`src/rtl/div_pkg.sv`:
```
// Shared types and constants for the RV32M iterative divide unit.
package div_pkg;

  typedef enum logic [1:0] {
    DIV  = 2'b00,
    DIVU = 2'b01,
    REM  = 2'b10,
    REMU = 2'b11
  } div_funct_t;

  typedef enum logic [1:0] {
    IDLE = 2'b00,
    RUN  = 2'b01,
    DONE = 2'b10
  } div_state_t;

  localparam logic [31:0] DIV_ZERO_Q = 32'hFFFF_FFFF;
  localparam logic [31:0] DIV_OVF_Q  = 32'h8000_0000;

endpackage

```
`src/rtl/div_step.sv`:
```
// One restoring-division iteration on unsigned magnitudes.
module div_step #(
  parameter int XLEN = 32
) (
  input  logic [XLEN-1:0] rem,
  input  logic [XLEN-1:0] quo,
  input  logic [XLEN-1:0] divisor,
  output logic [XLEN-1:0] remNxt,
  output logic [XLEN-1:0] quoNxt
);

  logic [XLEN:0] shifted;
  logic [XLEN:0] diff;

  // rem < divisor on entry, so the shifted value fits in XLEN+1 bits and the
  // top bit of the difference is a clean borrow flag.
  always_comb begin
    shifted = {rem, quo[XLEN-1]};
    diff    = shifted - {1'b0, divisor};
    if (!diff[XLEN]) begin
      remNxt = diff[XLEN-1:0];
      quoNxt = {quo[XLEN-2:0], 1'b1};
    end else begin
      remNxt = shifted[XLEN-1:0];
      quoNxt = {quo[XLEN-2:0], 1'b0};
    end
  end

endmodule

```
`src/rtl/div_exec_unit.sv`:
```
// Execute-stage RV32M DIV/DIVU/REM/REMU unit; stalls the pipe via OkE while iterating.
module div_exec_unit
  import div_pkg::*;
#(
  parameter int XLEN = 32
) (
  input  logic            clk,
  input  logic            reset_n,
  input  logic            ValidE,
  input  logic [1:0]      FunctE,
  input  logic [XLEN-1:0] SrcAE,
  input  logic [XLEN-1:0] SrcBE,
  input  logic            KillE,
  output logic            OkE,
  output logic [XLEN-1:0] ResultE
);

  localparam int CNTW = $clog2(XLEN);
  localparam logic [CNTW-1:0] LAST = CNTW'(XLEN - 1);

  div_state_t      state, stateNxt;
  logic [CNTW-1:0] cnt;
  logic [XLEN-1:0] remR, quoR, divR;
  logic            negQ, negR, remOp;
  logic [XLEN-1:0] stepRem, stepQuo;

  logic            isSigned, aNeg, bNeg, divByZero, overflow;
  logic [XLEN-1:0] aMag, bMag, fastRes, fixRes;

  // Operand decode, only meaningful in IDLE when a new op is presented.
  always_comb begin
    isSigned  = ~FunctE[0];
    aNeg      = isSigned & SrcAE[XLEN-1];
    bNeg      = isSigned & SrcBE[XLEN-1];
    aMag      = aNeg ? -SrcAE : SrcAE;
    bMag      = bNeg ? -SrcBE : SrcBE;
    divByZero = (SrcBE == '0);
    overflow  = isSigned & (SrcAE == {1'b1, {(XLEN-1){1'b0}}}) & (SrcBE == '1);
    if (divByZero) fastRes = FunctE[1] ? SrcAE : DIV_ZERO_Q;
    else           fastRes = FunctE[1] ? '0    : DIV_OVF_Q;
    fixRes = remOp ? (negR ? -stepRem : stepRem) : (negQ ? -stepQuo : stepQuo);
  end

  div_step #(.XLEN(XLEN)) uStep (
    .rem     (remR),
    .quo     (quoR),
    .divisor (divR),
    .remNxt  (stepRem),
    .quoNxt  (stepQuo)
  );

  always_ff @(posedge clk or negedge reset_n) begin
    if (!reset_n) state <= IDLE;
    else          state <= stateNxt;
  end

  always_comb begin
    stateNxt = state;
    OkE      = (state == DONE) | ((state == IDLE) & ~ValidE);
    case (state)
      IDLE:    if (ValidE) stateNxt = (divByZero | overflow) ? DONE : RUN;
      RUN:     if (cnt == LAST) stateNxt = DONE;
      DONE:    stateNxt = IDLE;
      default: stateNxt = IDLE;
    endcase
    if (KillE) stateNxt = IDLE;
  end

  // ResultE is only written on the edge into DONE, so it holds otherwise.
  always_ff @(posedge clk or negedge reset_n) begin
    if (!reset_n) begin
      cnt     <= '0;
      remR    <= '0;
      quoR    <= '0;
      divR    <= '0;
      negQ    <= 1'b0;
      negR    <= 1'b0;
      remOp   <= 1'b0;
      ResultE <= '0;
    end else if (!KillE) begin
      if (state == IDLE && ValidE) begin
        cnt   <= '0;
        remR  <= '0;
        quoR  <= aMag;
        divR  <= bMag;
        negQ  <= aNeg ^ bNeg;
        negR  <= aNeg;
        remOp <= FunctE[1];
        if (divByZero | overflow) ResultE <= fastRes;
      end else if (state == RUN) begin
        cnt  <= cnt + 1'b1;
        remR <= stepRem;
        quoR <= stepQuo;
        if (cnt == LAST) ResultE <= fixRes;
      end
    end
  end

endmodule
```
`config.mk`:
```
export PLATFORM = ihp-sg13g2
export DESIGN_NAME = div_exec_unit
export DESIGN_NICKNAME = d
export VERILOG_FILES = /design/src/rtl/div_pkg.sv /design/src/rtl/div_step.sv /design/src/rtl/div_exec_unit.sv
export SDC_FILE = /design/constraint.sdc
export NUM_CORES = 1
export LEC_CHECK = 0
export ABC_AREA = 0
export CAP_MARGIN = 0
export CORE_MARGIN = 20
export CORE_UTILIZATION = 55
export DETAILED_ROUTE_END_ITERATION = 10
export DONT_BUFFER_PORTS = 1
export PLACE_DENSITY = 0.82
export SLEW_MARGIN = 10
export SYNTH_ARGS = -nofsm -noshare
export SYNTH_HDL_FRONTEND = slang
export SYNTH_HIERARCHICAL = 1
export SYNTH_SLANG_ARGS = --single-unit
```
`constraint.sdc`:
```
create_clock -name clk -period 9.7 [get_ports clk]
set_clock_uncertainty 0.15 [all_clocks]
set_input_delay 0.485 -clock clk [delete_from_list [all_inputs] [get_ports clk]]
set_output_delay 0.485 -clock clk [all_outputs]
set_load 0.03 [all_outputs]
```
After elaboration in Yosys (flattened, before gate mapping)
Index checks and enable logic that the tools add are counted.

word-level totals
  output and inout port bits = 33
  logic and storage cells = 68
  flip-flop bits (word level) = 138

operators by class
  bitwise gates (word level) = 11
  equal/unequal tests = 8
  add/subtract/negate cells = 6
  muxes and demuxes = 25
  reductions and logical operators = 9

operator list
  cell                                                             number
  32-bit 2-to-1 mux                                                17
  32-bit negation                                                  4
  32-bit == test, second input constant                            2
  33-bit by 32-bit subtractor with 33-bit output                   1
  32-bit logical NOT                                               1
  5-bit 2-to-1 mux                                                 2
  2-bit 2-to-1 mux                                                 4
  3-bit != test, second input constant                             2
  2-bit AND reduction                                              3
  5-bit by 1-bit adder with 5-bit output, second input constant    1
  1-bit bitwise AND                                                5
  5-bit == test, second input constant                             1
  2-bit one-hot mux with 2 select lines                            1
  4-bit AND reduction                                              1
  2-bit nonzero test                                               2
  1-bit inverter                                                   3
  2-bit by 1-bit == test with 1-bit output, second input constant  1
  2-bit == test, second input constant                             1
  2-bit logical NOT                                                1
  2-bit != test, second input constant                             1
  1-bit bitwise OR                                                 2
  1-bit logical AND                                                1
  1-bit 2-to-1 mux                                                 1
  1-bit XOR                                                        1

Depth between registers and ports, before layout
  word-level depth = 8
  gate-level depth with buffers = 24

By module
Netlist, hierarchy kept.

modules (own cells, without submodules)
  module         cells each  instances  area each (um^2)  sequential area each (um^2)
  div_exec_unit  1074        1          16040.9           6760.5
  div_step       880         1          8741.2            0.0

Worst setup path before layout
No wires, ideal clock.

  path type = register to register
  start = register divR[0]
  end = register ResultE[31]
  slack = 6.051 ns
  data required time = 9.425 ns
  arrival time = 3.374 ns
  buffers on the path = 5
  stages on the path, launching flop included = 25
  cell sequence = dfrbpq_1 > nor2b_2 > buf_8 > a221oi_1 > a22oi_1 > a221oi_1 > or4_1 > buf_4 > a21o_2 > a221oi_1 > or3_2 > a21o_1 > buf_8 > buf_8 > a21oi_1 > nor4_1 > nand4_1 > nor4_2 > nand4_1 > buf_1 > nor4_2 > a21oi_1 > xor2_1 > a221oi_1 > a21oi_1

between the ends
  longest elaborated chain between the ends = 8
  elaborated cells between the ends (all ways) = 11
  those cells by class = add/sub (3); mux (8)

RTL lines
  item                                            line                 RTL
  from (decl)                                     div_exec_unit.sv:23  logic [XLEN-1:0] remR, quoR, divR;
  from (signal assigned)                          div_exec_unit.sv:85  divR <= bMag;
  33-bit by 32-bit subtractor with 33-bit output  div_step.sv:19       diff = shifted - {1'b0, divisor};
  32-bit 2-to-1 mux                               div_step.sv:20       if (!diff[XLEN]) begin
  net stepRem[1]                                  div_exec_unit.sv:25  logic [XLEN-1:0] stepRem, stepQuo;
  32-bit negation                                 div_exec_unit.sv:41  fixRes = remOp ? (negR ? -stepRem : stepRem) : (negQ ? -stepQuo : stepQuo);
  32-bit 2-to-1 mux (2 in series)                 div_exec_unit.sv:41
  32-bit 2-to-1 mux                               div_exec_unit.sv:94  if (cnt == LAST) ResultE <= fixRes;
  32-bit 2-to-1 mux                               div_exec_unit.sv:90  end else if (state == RUN) begin
  32-bit 2-to-1 mux                               div_exec_unit.sv:81  if (state == IDLE && ValidE) begin
  to (signal assigned)                            div_exec_unit.sv:89  if (divByZero | overflow) ResultE <= fastRes;
  to (signal assigned)                            div_exec_unit.sv:94
  to (decl)                                       div_exec_unit.sv:15  output logic [XLEN-1:0] ResultE

The timed path passes the listed nets, and every way through them passes these cells. The select of a mux whose other input is x is not followed.
A chain may end at the register's enable or synchronous reset.

Worst setup path in the final report
  start = register divR[0]
  end = register ResultE[21]

The elaborated chain is that of the path after synthesis.

==> run metrics <==
most frequent cells in the layout=nand2_1, o21ai_1, buf_1; RSZ-0062 raised after global routing=false; fin nets=slightly above 2000; critical-path maximum fanout=8; pins over their fanout limit=1; Clk Latency, worst-skew pair=approximately 0.37 ns; VDD IR max=2.77 mV; FF-to-FF path depth=21; commonest non-fill, non-tap cell in the layout=nand2_1; Critical Path End Type=flip-flop; die width=roughly 250 microns; post_cts resized=0; Worst Max-Slew Pin Slew=approximately 0.52 ns; fmax=around 210 MHz; Synth cell types=44; sequential share of the synthesized area=0.273; vias in the first global route=between 10000 and 15000; n_diodes=0; power density over the cells=144 nW/um^2; routability cong.=0.563; Port Buffers=0; Top cell by count, worst path=a221oi_1; status=complete, but fails checks; wire length on Metal4=5.76 mm; P&R area growth vs syn=3.27%; tap cell count=0; Die Area=approximately 64000 sq um; Final Max Tran Viols=0; initial antenna violation count=0; GRT Overall Usage=0.126; Hold Crit Class=in -> async; CORE AREA=around 44000 sq um; Die Y=roughly 250 microns; post-DP HPWL=48.5 mm; DRC=0; Reg-to-Reg Start=divR[0]; R2R Path End=ResultE[21]; Int Pwr=roughly 2.2 mW; sequential fraction of design power=0.326; Worst Path Arrival=4.87 ns; Synth Area per Inst=around 13 sq um; clock sinks=between 100 and 150; max cap viols=0; final hold viol count=0; Worst Slack Setup Final=around 4.9 ns; grt total ovfl=0; final core utilization=0.582; clk root buf=buf_8; Sw Pwr=around 1.5 mW; share of cells above drive strength 1=0.0440; Post-Synthesis Cells=~2000; CP startpoint kind=flip-flop; Metal3 wire length=between 20 and 30 mm; routed length per instance=~32 microns; total number of vias=approximately 15000; sw frac=0.415; Worst-path clk slew=0.03 ns; synthesized flop and latch total=around 140; row count=55; total routed wirelength=between 60 and 70 mm; slowest stage delay, CP=approximately 0.40 ns; TritonCTS clock tree=done; Final setup viols=0; Fillers=2389; Tmin final=between 4 and 5 ns; crit path kind=reg -> reg; first-pass GRT wire length=roughly 96 mm; largest net degree at the start of global routing=139; Initial Utilization=0.563; Routed Antenna Nets=0; H-tree level count=5; CTS buffer count=49; failing checks=max-fanout violations; Worst Path Required=slightly below 10 ns; leak pwr=approximately 1300 nW; Initial DRC Count=~1400; Setup Buffers After CTS=0; max_slew headroom=0.792; Synthesized Nets=just over 2000; CP Cell Sequence=nor2b_2, a221oi_1, a22oi_1, a221oi_1, or4_1, a21o_2, a221oi_1, or3_2, a21o_1, buf_1, nand2_2, buf_1, nand4_1, nand4_1, nor4_1, nand4_1, or4_1, o21ai_1, xnor2_1, a221oi_1, a21oi_1; slowest CP cell=nand4_1; first-pass detailed-route iteration total=7; Via-to-Cell Ratio=7.57; pre-CTS setup slack=approximately 5.1 ns; Clk network pwr share=0.194; setup TNS=0 ns; Post-Syn Area=24800 sq um; clock buffer depth=3; worst hold margin=approximately 0.088 ns; wl on Metal2=about 28 mm; synth warn=4; commonest register cell after synthesis=dfrbpq_1; Comb power frac=0.481; flop-to-flop setup slack=4.92 ns; # IOs=103; Post-CTS Hold Buffers=0; Final period util=0.493
-- metal layers --
metal / track usage / vias up / part of all wire
Metal4: 0.00888 / 25 / 0.092
Metal1: - / 6975 / -
Metal3: 0.205 / 962 / 0.46
Metal5: 0 / - / 0.0037
Metal2: 0.302 / 7007 / 0.44
-- per-stage QoR --
stage	instance area, sq um	std cells	power [mW]
global route	25600	1977	3.89
finish	25600	1977	3.69
detailed placement	24000	1918	2.92
floorplan	24800	1954	2.53
CTS	25600	1977	3.64
global placement	24000	1918	2.86
-- sequential cells by signal, summed over array words and instances (netlist names) --
| signal | count |
|---|---|
| negR | 1 |
| ResultE | 32 |
| cnt | 5 |
| quoR | 32 |
| divR | 32 |
| negQ | 1 |
| state | 2 |
| remOp | 1 |
| remR | 32 |
-- cells in the mapped netlist, types with 42 or more instances --
cell type	number	share of area
dfrbpq_1	138	0.27
a22oi_1	69	0.030
nand2b_1	43	0.016
nor4_1	65	0.029
nor3_1	76	0.028
o21ai_1	176	0.064
nand4_1	82	0.036
xor2_1	49	0.029
mux2_1	47	0.034
inv_1	98	0.022
buf_1	175	0.051
a21oi_1	136	0.050
nand3_1	70	0.026
xnor2_1	99	0.058
a221oi_1	42	0.025
nand2_1	198	0.058
nor2_1	159	0.047
-- how the worst max path moves through the flow --
| stage | startpoint | cells past startpoint | endpoint |
|---|---|---|---|
| detailed placement | divR[0] | 21 | ResultE[20] |
| floorplan | divR[0] | 24 | ResultE[31] |
| finish | divR[0] | 21 | ResultE[21] |
| global route | divR[0] | 21 | ResultE[31] |
| global placement | divR[0] | 21 | ResultE[31] |
| CTS | divR[0] | 21 | ResultE[21] |
-- power by group through the flow --
| stage | clock (mW) | combinational [mW] | sequential [mW] |
|---|---|---|---|
| after detailed placement | 0 | 1.71 | 1.21 |
| after floorplan | 0 | 1.42 | 1.10 |
| after CTS | 0.711 | 1.73 | 1.20 |
| after global routing | 0.741 | 1.92 | 1.23 |
| after global placement | 0 | 1.66 | 1.20 |
| final | 0.715 | 1.77 | 1.20 |
-- area by class of cell --
| type | count | area, sq um | area share |
|---|---|---|---|
| multi-input combinational | 1502 | 15400 | 0.602 |
| clock inverter | 10 | 54.4 | 0.00213 |
| timing repair buffer | 175 | 1270 | 0.0496 |
| sequential | 138 | 6760 | 0.264 |
| clock buffer | 49 | 1500 | 0.0588 |
| inverter | 103 | 597 | 0.0233 |
-- cell families after synthesis --
family,share of synthesized area
AND/OR/NAND/NOR,0.313
XOR/XNOR,0.0867
AO/OA/AOI/OAI,0.185
buffers and inverters,0.106
multiplexers,0.0368
flip-flops,0.273
-- worst max-delay path: cells and delay by family, from the launching register on --
family	cells	cell delay, ns
flops	1	0.20
xor+xnor	1	0.11
buf+inv	2	0.42
compound gates	9	1.48
simple gates	9	2.31
No activity file was read; power rests on OpenSTA's default activity.
